`src/rtl/matrix_scan_if.sv`:
```
// Frame handshake between the game core (master) and the LED matrix scanner (slave).
interface matrix_scan_if #(
  parameter int unsigned GS = 8
);
  logic [GS*GS-1:0] frame_i;
  logic             frame_valid_i;
  logic             frame_ready_o;

  modport master (output frame_i, output frame_valid_i, input frame_ready_o);
  modport slave  (input frame_i, input frame_valid_i, output frame_ready_o);
endinterface

```
`src/rtl/matrix_scan_driver.sv`:
```
// Row-multiplexed LED matrix driver: double-buffered frames, per-row dwell, blanking gap.
module matrix_scan_driver #(
  parameter int unsigned GS    = 8,
  parameter int unsigned DWELL = 1024,
  parameter int unsigned BLANK = 2
) (
  input  logic          clk,
  input  logic          rst_n,
  input  logic          ena,
  matrix_scan_if.slave  fb,
  output logic [GS-1:0] row_o,
  output logic [GS-1:0] col_o,
  output logic          frame_start_o
);
  localparam int unsigned NPIX = GS * GS;
  localparam int unsigned RW   = (GS > 1) ? $clog2(GS) : 1;
  localparam int unsigned PMAX = (DWELL > BLANK) ? DWELL : BLANK;
  localparam int unsigned PW   = (PMAX > 1) ? $clog2(PMAX) : 1;

  typedef enum logic [1:0] {S_IDLE, S_SHOW, S_BLANK} state_e;

  state_e            state_q, state_d;
  logic [RW-1:0]     row_q, row_d;
  logic [PW-1:0]     phase_q, phase_d;
  logic [NPIX-1:0]   active_q, active_d;
  logic [NPIX-1:0]   pending_q, pending_d;
  logic              pending_full_q, pending_full_d;
  logic [GS-1:0]     row_out_q, row_out_d;
  logic [GS-1:0]     col_out_q, col_out_d;
  logic              frame_start_q, frame_start_d;
  logic              frame_ready;
  logic              accept;
  logic              swap;

  assign frame_ready      = ~pending_full_q & rst_n;
  assign fb.frame_ready_o = frame_ready;
  assign accept           = fb.frame_valid_i & frame_ready;

  assign row_o         = row_out_q;
  assign col_o         = col_out_q;
  assign frame_start_o = frame_start_q;

  // Next-state, buffer management and registered-output preparation.
  always_comb begin
    state_d        = state_q;
    row_d          = row_q;
    phase_d        = phase_q;
    active_d       = active_q;
    pending_d      = pending_q;
    pending_full_d = pending_full_q;
    swap           = 1'b0;
    row_out_d      = '0;
    col_out_d      = '1;
    frame_start_d  = 1'b0;

    if (accept) begin
      pending_d      = fb.frame_i;
      pending_full_d = 1'b1;
    end

    if (!ena) begin
      state_d = S_IDLE;
      row_d   = '0;
      phase_d = '0;
    end else begin
      case (state_q)
        S_IDLE: begin
          state_d = S_SHOW;
          row_d   = '0;
          phase_d = '0;
          swap    = pending_full_q;
        end
        S_SHOW: begin
          if (phase_q == PW'(DWELL - 1)) begin
            state_d = S_BLANK;
            phase_d = '0;
          end else begin
            phase_d = phase_q + PW'(1);
          end
        end
        S_BLANK: begin
          if (phase_q == PW'(BLANK - 1)) begin
            state_d = S_SHOW;
            phase_d = '0;
            // Wrapping past the last row is the only place a new frame may appear.
            if (row_q == RW'(GS - 1)) begin
              row_d = '0;
              swap  = pending_full_q;
            end else begin
              row_d = row_q + RW'(1);
            end
          end else begin
            phase_d = phase_q + PW'(1);
          end
        end
        default: begin
          state_d = S_IDLE;
          row_d   = '0;
          phase_d = '0;
        end
      endcase
    end

    if (swap) begin
      active_d       = pending_q;
      pending_full_d = 1'b0;
    end

    if (state_d == S_SHOW) begin
      row_out_d     = GS'(1) << row_d;
      col_out_d     = ~active_d[32'(row_d) * GS +: GS];
      frame_start_d = (row_d == '0) && (phase_d == '0);
    end
  end

  // State and output registers with synchronous reset.
  always_ff @(posedge clk) begin
    if (!rst_n) begin
      state_q        <= S_IDLE;
      row_q          <= '0;
      phase_q        <= '0;
      active_q       <= '0;
      pending_q      <= '0;
      pending_full_q <= 1'b0;
      row_out_q      <= '0;
      col_out_q      <= '1;
      frame_start_q  <= 1'b0;
    end else begin
      state_q        <= state_d;
      row_q          <= row_d;
      phase_q        <= phase_d;
      active_q       <= active_d;
      pending_q      <= pending_d;
      pending_full_q <= pending_full_d;
      row_out_q      <= row_out_d;
      col_out_q      <= col_out_d;
      frame_start_q  <= frame_start_d;
    end
  end
endmodule

```
`src/flat_wrapper.sv`:
```
// flat-port wrapper written by rule: the top's interface ports become plain ports
module matrix_scan_driver_flat 
#(
  parameter int unsigned GS    = 8,
  parameter int unsigned DWELL = 1024,
  parameter int unsigned BLANK = 2
)
  (clk, rst_n, ena, row_o, col_o, frame_start_o, fb_frame_i, fb_frame_valid_i, fb_frame_ready_o);
  matrix_scan_if #(.GS(GS)) fb_i ();
  input  logic clk;
  input  logic rst_n;
  input  logic ena;
  output logic [GS-1:0] row_o;
  output logic [GS-1:0] col_o;
  output logic frame_start_o;
  input wire logic [$bits(fb_i.frame_i)-1:0] fb_frame_i;
  input wire logic [$bits(fb_i.frame_valid_i)-1:0] fb_frame_valid_i;
  output wire logic [$bits(fb_i.frame_ready_o)-1:0] fb_frame_ready_o;
  assign fb_i.frame_i = fb_frame_i;
  assign fb_i.frame_valid_i = fb_frame_valid_i;
  assign fb_frame_ready_o = fb_i.frame_ready_o;
  matrix_scan_driver #(.GS(GS), .DWELL(DWELL), .BLANK(BLANK)) u_core (.clk(clk), .rst_n(rst_n), .ena(ena), .fb(fb_i), .row_o(row_o), .col_o(col_o), .frame_start_o(frame_start_o));
endmodule
```
`config.mk`:
```
export PLATFORM = asap7
export DESIGN_NAME = matrix_scan_driver_flat
export DESIGN_NICKNAME = d
export VERILOG_FILES = /design/src/rtl/matrix_scan_if.sv /design/src/rtl/matrix_scan_driver.sv /design/src/flat_wrapper.sv
export SDC_FILE = /design/constraint.sdc
export NUM_CORES = 1
export LEC_CHECK = 0
export BUFFER_PORTS_ARGS = -buffer_cell BUFx4_ASAP7_75t_R
export CAP_MARGIN = 40
export CORE_UTILIZATION = 35
export CORNER = WC
export DETAILED_ROUTE_END_ITERATION = 8
export SETUP_SLACK_MARGIN = 20.0
export SLEW_MARGIN = 40
export SYNTH_ARGS = -nofsm -noshare
export SYNTH_HDL_FRONTEND = slang
export SYNTH_SLANG_ARGS = --single-unit
```
`constraint.sdc`:
```
# times in ps, capacitances in fF
create_clock -name clk -period 823 [get_ports clk]
set_input_delay 123.45 -clock clk [delete_from_list [all_inputs] [get_ports clk]]
set_output_delay 123.45 -clock clk [all_outputs]
set_load 2 [all_outputs]
```
==> flow_summary.yaml, run 1 <==
sta:
  setup_tns_ps: 0
  period_needed_ps: 707
  fmax_mhz: 1410
  rsz0062_at_grt: "false"
  finalSetupViolations: 0
  skew_ps: 8.99
  relSlewSlack_pct: 50.1
  final.setup.worst_slack_ps: 116
  finalHoldViolCount: 0
  report.final.slew_viol_count: 0
  fin_crit_sh_pct: 85.9
  tightestPinTransition_ps: 160
  hold_ws_ps: 39.3
cells_and_area:
  antenna_cells: 0
  drive_gt1_share_pct: 26.9
  nets: 903
  area_delta_synth_final_pct: 17.2
  fin_area_um2: 118
  layoutNonFillerInstCount: 972
clock_network:
  cts_hold_buf: 0
  cts_resized: 0
  clock_sinks: 161
  clock_path_buffers: 2
  clock_latency_ps: 126
  cts_root_buffer: "BUFx4"
  cts_setup_buffers: 0
  tritoncts: "done"
  cts.htree.levels: 4
  cts_buffers: 17
  path_clk_slew_ps: 27
critical_path:
  worstPathRequired_ps: 939
  critPathArrivalTime_ps: 822
  crit_fanout: 27
  r2r_slack_ps: 116
  cp-start-kind: "flop"
  reg2reg_depth: 11
  crit_type: "flop to flop"
  end_kind: "flop"
routing:
  wl_mm: 2.06
  wl_m3_um: 998
  drt_pre_antenna_iters: 4
  drc: 0
  wl_m4_um: 111
  drt.antenna.violating_nets: 0
  m2Wirelength_um: 879
  wire_per_inst_um: 2.12
  drt_iter0_markers: 259
  viasPerCell: 6.84
  vias: 6649
power_and_ir_drop:
  p_clk_share_pct: 41.0
  pwr-share-seq_pct: 47.9
  ir_drop_v: 0.00141
  switching_share_pct: 25.0
  p_sw_uw: 106
  p_per_area_mw_per_mm2: 3600
  intPower_uw: 316
  leakage_uw: 1.48
  p_comb_share_pct: 11.2
synth:
  synthTopCellsByCount: "DFFHQNx1 (161), AO21x1 (154), AND3x1 (103)"
  synthCells: 766
  syn_area_per_cell_um2: 0.131
  synth_ff_type: "DFFHQNx1"
  ys_types: 33
  ys_seq_area_share_pct: 46.8
  synth.top_cells.by_area: "DFFHQNx1 (47%), AO21x1 (13%), AND3x1 (9.0%)"
  yosys_warnings: 1
  yosys.area.top_type: "DFFHQNx1"
  ys_async_sr_fraction_pct: 0
  synth_area_um2: 100
  ys_ff_latch: 161
  syn-num-nets: 834
  yosysMostFrequentCell: "DFFHQNx1"
  synth_top_area_share_pct: 46.8
worst_hold_path:
  worstHoldPathType: "input port to flop"
  holdPathStages: 2
grt:
  overflow: 0
  grt_pass1_wl_mm: 3.21
  grt_pass1_vias: 6240
  grt_start_max_net_pins: 77
  grtUsageTotal_pct: 6.97
run:
  drv_cap: 0
placed_design:
  io_buffer_count: 85
  place_area_um2: 110
  place_congestion: 0.556
  placed_cells: 934
  preCtsSetupSlack_ps: 142
  place_hpwl_mm: 1.43
floorplan:
  ioPinCount: 86
  row_count: 62
  dieArea_um2: 359
  die_width_um: 18.9
  die_y_um: 18.9
  core-area_um2: 283
  start_util_pct: 35.5
status:
  status: "finished, final reports clean"
## cell type report
cell class | count | area, um^2
Tap cell | 124 | 3.62
Multi-Input combinational cell | 458 | 45.2
Inverter | 92 | 4.05
Fill cell | 1390 | 165
Timing Repair Buffer | 105 | 11.4
Sequential cell | 161 | 46.9
Clock buffer | 19 | 4.24
Clock inverter | 13 | 2.19
## registers in the layout, summed over array words and instances (netlist names)
signal / count
u_core.active_q: 64
u_core.col_o: 8
u_core.frame_start_o: 1
u_core.pending_full_q: 1
u_core.pending_q: 64
u_core.phase_q: 10
u_core.row_o: 8
u_core.row_q: 3
u_core.state_q: 2
## through the flow
step | total power (uW) | utilization, %
final | 424 | 41.6
after global routing | 434 | 41.6
after CTS | 424 | 41.1
after detailed placement | 255 | 38.8
after global placement | 255 | 38.8
after floorplan | 243 | -
## routing by layer
metal	global-route usage, %	vias up	share of wire, %
M1	-	2749	-
M2	16.3	3590	43
M3	13.6	242	49
M4	2.16	68	5.4
M5	2.04	0	3.2
M6	0	0	0
M7	0	-	0
## power groups by stage
stage                     Combinational [uW]  Clock [uW]  Sequential, uW
after CTS                               46.1         175             203
after detailed placement                45.9           0             209
after global routing                    49.7         181             203
final                                   47.3         174             203
after floorplan                         35.8           0             208
after global placement                  45.8           0             209
## worst paths after layout
check | endpoint | start
worst max-delay path | u_core.col_o[5]$_SDFF_PN1_ | u_core.phase_q[7]$_SDFF_PN0_
worst min-delay path | u_core.pending_q[45]$_SDFFE_PN0P_ | fb_frame_i[45]
worst max register to register | u_core.col_o[5]$_SDFF_PN1_ | u_core.phase_q[7]$_SDFF_PN0_
worst min register to register | u_core.active_q[43]$_SDFF_PN0_ | u_core.active_q[43]$_SDFF_PN0_
## kinds of logic (layout without fill, tap and decap cells)
family / Yosys count / in the layout / share of synthesized area, %
DFF: 161 / 161 / 46.8
xor gates and xnor gates: 8 / 8 / 1.28
and+or+nand+nor: 208 / 208 / 18.6
AOI/OAI and AO/OA: 242 / 242 / 25.2
buffers and inverters: 147 / 229 / 8.20
## worst max-delay path, stage by stage, from the launching register on
cell      delay (ps)
DFFHQNx1         108
AND3x1            55
AND4x1            85
AO31x2            86
NAND2x1           28
BUFx4             63
BUFx12f           41
BUFx12f           40
AO21x1            34
OA211x2           52
OR3x1             47
OA31x2            42
## cells in the final DEF (no fill, tap or decap), drive strengths merged, types with 3 or more instances in the layout
| master | netlist | layout |
|---|---|---|
| AOI21 | 23 | 23 |
| OR3 | 12 | 12 |
| DFFHQN | 161 | 161 |
| AND3 | 103 | 103 |
| NAND2 | 12 | 12 |
| AO21 | 154 | 154 |
| INV | 92 | 101 |
| AND2 | 38 | 38 |
| BUF | 55 | 124 |
| AO22 | 4 | 4 |
| OR4 | 4 | 4 |
| XOR2 | 5 | 5 |
| AOI211 | 17 | 17 |
| XNOR2 | 3 | 3 |
| AND4 | 6 | 6 |
| NOR2 | 26 | 26 |
| OA31 | 3 | 3 |
| CKINVDC | 0 | 4 |
| OA21 | 8 | 8 |
| AO221 | 5 | 5 |
| OA211 | 25 | 25 |
No activity file was read; power rests on OpenSTA's default activity.
==> run 2, diff against run 1 <==
--- a/config.mk
+++ b/config.mk
@@ -7,9 +7,12 @@
 export LEC_CHECK = 0
 export BUFFER_PORTS_ARGS = -buffer_cell BUFx4_ASAP7_75t_R
 export CAP_MARGIN = 40
+export CELL_PAD_IN_SITES_DETAIL_PLACEMENT = 0
+export CELL_PAD_IN_SITES_GLOBAL_PLACEMENT = 1
 export CORE_UTILIZATION = 35
 export CORNER = WC
 export DETAILED_ROUTE_END_ITERATION = 8
+export PLACE_DENSITY_LB_ADDON = 0.1
 export SETUP_SLACK_MARGIN = 20.0
 export SLEW_MARGIN = 40
 export SYNTH_ARGS = -nofsm -noshare
==> constraint.sdc (replaced) <==
# times in ps, capacitances in fF
create_clock -name clk -period 840 [get_ports clk]
set_input_delay 126 -clock clk [delete_from_list [all_inputs] [get_ports clk]]
set_output_delay 126 -clock clk [all_outputs]
set_load 2 [all_outputs]
==> run 2 against run 1 <==
Net effect: hold slack better by 1.9 ps; routed wire length up 6.0%; setup slack better by 33 ps; first-iteration DRC count down 25%; fmax up 2.4%; register-to-register slack better by 33 ps; via count up 0.35%; combinational power down 3%; critical path type unchanged; largest cell class unchanged; largest power group unchanged.
==> flow_summary.yaml, run 2 (same netlist as run 1, synthesis figures left out) <==
sta:
  rsz0062_at_grt: "false"
  tightestPinTransition_ps: 170
  report.final.slew_viol_count: 0
  fin_crit_sh_pct: 82.2
  setup_tns_ps: 0
  hold_ws_ps: 41.2
  finalHoldViolCount: 0
  skew_ps: 9.55
  fmax_mhz: 1450
  finalSetupViolations: 0
  period_needed_ps: 691
  relSlewSlack_pct: 46.9
floorplan:
  row_count: 62
  die_y_um: 18.9
  core-area_um2: 283
  die_width_um: 18.9
  start_util_pct: 35.5
  ioPinCount: 86
  dieArea_um2: 359
grt:
  grt_start_max_net_pins: 56
  grt_pass1_vias: 6445
  overflow: 0
  grt_pass1_wl_mm: 3.39
  grtUsageTotal_pct: 7.44
power_and_ir_drop:
  p_per_area_mw_per_mm2: 3480
  leakage_uw: 1.47
  finalPower_uw: 409
  ir_drop_v: 0.00128
clock_network:
  cts_hold_buf: 0
  cts.htree.levels: 4
  clock_path_buffers: 2
  path_clk_slew_ps: 27
  clock_sinks: 161
  cts_setup_buffers: 0
  cts_resized: 0
  clock_latency_ps: 127
  tritoncts: "done"
  cts_root_buffer: "BUFx4"
  cts_buffers: 17
routing:
  drt_iter0_markers: 193
  vias: 6672
  drt.antenna.violating_nets: 0
  wl_mm: 2.18
  drt_pre_antenna_iters: 4
  viasPerCell: 6.86
  drc: 0
  wire_per_inst_um: 2.24
cells_and_area:
  nets: 903
  layout_commonest_cell: "DFFHQNx1"
  top_regs: "u_core.active_q: 64 flops, u_core.pending_q: 64 flops, u_core.phase_q: 10 flops"
  antenna_cells: 0
  drive_gt1_share_pct: 26.9
  final_cell_mix: "DFFHQNx1 (161), AO21x1 (154), AND3x1 (103)"
  area_delta_synth_final_pct: 16.9
critical_path:
  crit_fanout: 28
  cp-start-kind: "flop"
  cp_cell_sequence: "AND3x1, AND4x1, AO31x2, NAND2x1, BUFx4, BUFx16f, BUFx12f, AO21x1, OA211x2, OR3x1, OA31x2"
  slowest_delay_ps: 106
  crit_type: "flop to flop"
  end_kind: "flop"
  critPathArrivalTime_ps: 808
  cp_slowest_cell: "DFFHQNx1"
  worstPathRequired_ps: 958
placed_design:
  place_congestion: 0.549
  place_hpwl_mm: 1.54
  io_buffer_count: 85
status:
  status: "finished, final reports clean"
run:
  drv_cap: 0
worst_hold_path:
  worstHoldPathType: "input port to flop"
[run 2: cell types whose count changed in the layout (fill, tap and decap cells not counted), sizes merged]
cell	before	now
CKINVDC	4	5
INV	101	99
BUF	124	125
[run 2: report_power, final]
group	internal (uW)	total, uW	switching [uW]
clock network	85.9	164	77.7
logic	24.3	46.0	20.8
registers	192	199	5.93
[run 2: per-layer routing]
layer | track usage, % | vias to the layer above | wire length [um]
M1 | - | 2749 | -
M2 | 17.3 | 3595 | 939
M3 | 14.9 | 257 | 1060
M4 | 2.10 | 71 | 114
M5 | 2.00 | 0 | 64
M6 | 0 | 0 | 0
M7 | 0 | - | 0
[run 2: stage by stage]
stage	area (um^2)	utilization (%)	cells	worst slack, ps
finish	117	41.5	972	149
global route	117	41.5	972	122
CTS	116	41.1	966	148
detailed placement	110	38.9	934	152
global placement	110	38.7	932	159
floorplan	100	-	766	257
[run 2: final cells by class]
cell class	instances	area, um^2
fill	1387	166
clock inverter	12	2.38
multi-input combinational	458	45.2
inverter	92	4.05
tap	124	3.62
timing repair buffer	105	11.1
sequential	161	46.9
clock buffer	20	3.99
[run 2: critical path, delay by kind of cell, from the launching register on]
family                 cells  cell delay, ps
flip-flops                 1             106
AND/OR/NAND/NOR            4             215
buffers and inverters      3             132
AO/OA/AOI/OAI              4             223
[run 2: final timing paths]
| check | from | to | slack (ps) | cells after the start |
|---|---|---|---|---|
| worst min-delay path | fb_frame_i[2] | u_core.pending_q[2]$_SDFFE_PN0P_ | 41 | 2 |
| worst max register to register | u_core.phase_q[7]$_SDFF_PN0_ | u_core.col_o[3]$_SDFF_PN1_ | 149 | 11 |
| worst max-delay path | u_core.phase_q[7]$_SDFF_PN0_ | u_core.col_o[3]$_SDFF_PN1_ | 149 | 11 |
| worst min register to register | u_core.active_q[24]$_SDFF_PN0_ | u_core.active_q[24]$_SDFF_PN0_ | 79 | 1 |
==> run 3, diff against run 2 <==
==> constraint.sdc (replaced) <==
# times in ps, capacitances in fF
create_clock -name clk -period 607 [get_ports clk]
set_input_delay 91.05 -clock clk [delete_from_list [all_inputs] [get_ports clk]]
set_output_delay 91.05 -clock clk [all_outputs]
set_load 2 [all_outputs]
==> run 3 against run 2 <==
Net effect: utilization increased by 0.65 points; hold slack worse by 33 ps; design area grew 1.6%; sequential share of layout area is 0.62 points lower; die area did not move; power rose by 45%; first-iteration DRC count grew 1.6%; setup slack got worse by 120 ps; critical path type unchanged.
==> flow_summary.yaml, run 3 (same netlist as run 1, synthesis figures left out) <==
critical_path:
  crit_type: "flop to flop"
  end_kind: "flop"
  critPathArrivalTime_ps: 675
  crit_fanout: 6
  cp-start-kind: "flop"
  worstPathRequired_ps: 708
sta:
  fin_crit_sh_pct: 94.6
  setup_tns_ps: 0
  finalSetupViolations: 0
  tightestPinTransition_ps: 179
  fmax_mhz: 1740
  relSlewSlack_pct: 44.2
  period_needed_ps: 574
  skew_ps: 8.59
  report.final.slew_viol_count: 0
  hold_ws_ps: 7.99
  finalHoldViolCount: 0
  rsz0062_at_grt: "false"
routing:
  wl_mm: 2.18
  drc: 0
  drt.antenna.violating_nets: 0
  drt_iter0_markers: 196
  wire_per_inst_um: 2.20
  vias: 6819
  drt_pre_antenna_iters: 4
  viasPerCell: 6.87
clock_network:
  cts.htree.levels: 4
  path_clk_slew_ps: 27
  cts_buffers: 17
  clock_sinks: 161
  tritoncts: "done"
  clock_path_buffers: 2
  cts_root_buffer: "BUFx4"
  clock_latency_ps: 125
floorplan:
  ioPinCount: 86
  start_util_pct: 35.5
  die_width_um: 18.9
  row_count: 62
  die_y_um: 18.9
  dieArea_um2: 359
  core-area_um2: 283
worst_hold_path:
  worstHoldPathType: "input port to flop"
placed_design:
  place_hpwl_mm: 1.52
  place_congestion: 0.541
  io_buffer_count: 85
  place_area_um2: 111
power_and_ir_drop:
  ir_drop_v: 0.00173
  p_per_area_mw_per_mm2: 4960
  leakage_uw: 1.50
grt:
  grt_start_max_net_pins: 54
  grt_pass1_wl_mm: 3.40
  overflow: 0
  grtUsageTotal_pct: 7.43
  grt_pass1_vias: 6549
run:
  drv_cap: 0
cells_and_area:
  multi_input_area_um2: 45.4
  antenna_cells: 0
  regArea_um2: 46.9
  n_fill_cell: 1427
  drive_gt1_share_pct: 28.9
  fin_area_um2: 119
  area_delta_synth_final_pct: 18.7
  top_regs: "u_core.active_q: 64 flops, u_core.pending_q: 64 flops, u_core.phase_q: 10 flops"
  nets: 925
  layout_commonest_cell: "DFFHQNx1"
  final_cell_mix: "DFFHQNx1 (161), AO21x1 (154), AND3x1 (103)"
status:
  status: "finished, final reports clean"
run 3: cell types whose count changed in the layout (fill, tap and decap cells not counted), moves of 2 or more:
| cell | delta |
|---|---|
| BUFx10 | +2 |
| BUFx2 | +24 |
| BUFx24 | +2 |
| INVx6 | -3 |
| NAND2x1 | -2 |
| NAND2x2 | +2 |
run 3: repair_timing:
| item | CTS | global route |
|---|---|---|
| endpoints found under the hold margin | 0 | 11 |
| endpoints found under the setup margin | 4 | 6 |
| setup buffers | 0 | 1 |
| gates resized for setup | 1 | 2 |
| hold buffers | 0 | 11 |
run 3: through the flow:
step           util [%]  power [uW]  cells  worst slack (ps)
2_1_floorplan         -         330    766              23.9
3_3_place_gp       39.2         346    948              28.2
3_5_place_dp       39.2         346    948              18.9
4_1_cts            41.7         594    979              31.3
5_1_grt            42.1         607    993              22.8
6_report           42.1         592    993              33.1
run 3: final timing paths:
kind	cells past startpoint	to	slack, ps	from
setup / recovery	9	u_core.frame_start_o$_SDFF_PN0_	33	u_core.phase_q[3]$_SDFF_PN0_
hold / removal	2	u_core.pending_q[3]$_SDFFE_PN0P_	8	fb_frame_i[3]
setup reg to reg	9	u_core.frame_start_o$_SDFF_PN0_	33	u_core.phase_q[3]$_SDFF_PN0_
hold reg to reg	1	u_core.active_q[56]$_SDFF_PN0_	79	u_core.active_q[56]$_SDFF_PN0_
run 3: per-layer routing:
layer  vias to the layer above  track usage, %  wire length [um]
M1                        2792               -                 -
M2                        3715            17.4               962
M3                         244            14.6              1050
M4                          68            2.07               105
M5                           0            2.20                63
M6                           0               0                 0
M7                           -               0                 0
run 3: area by class of cell:
class,count,area share (%)
sequential,161,39.4
multi-input combinational,458,38.1
timing repair buffer,127,10.3
clock buffer,23,4.37
inverter,92,3.40
tap,124,3.03
clock inverter,8,1.43
run 3: worst max-delay path, cell delays in order (launching register included):
cell and delay [ps]:
DFFHQNx1 91, OR4x2 78, BUFx2 45, OR3x1 59, XOR2x2 45, OA211x2 55
OR5x1 71, AND3x1 31, OR4x1 60, INVx1 17
run 3: power breakdown:
| group | internal [uW] | switching (uW) |
|---|---|---|
| logic | 33.9 | 29.8 |
| registers | 266 | 7.68 |
| clock network | 150 | 102 |
| total | 450 | 140 |
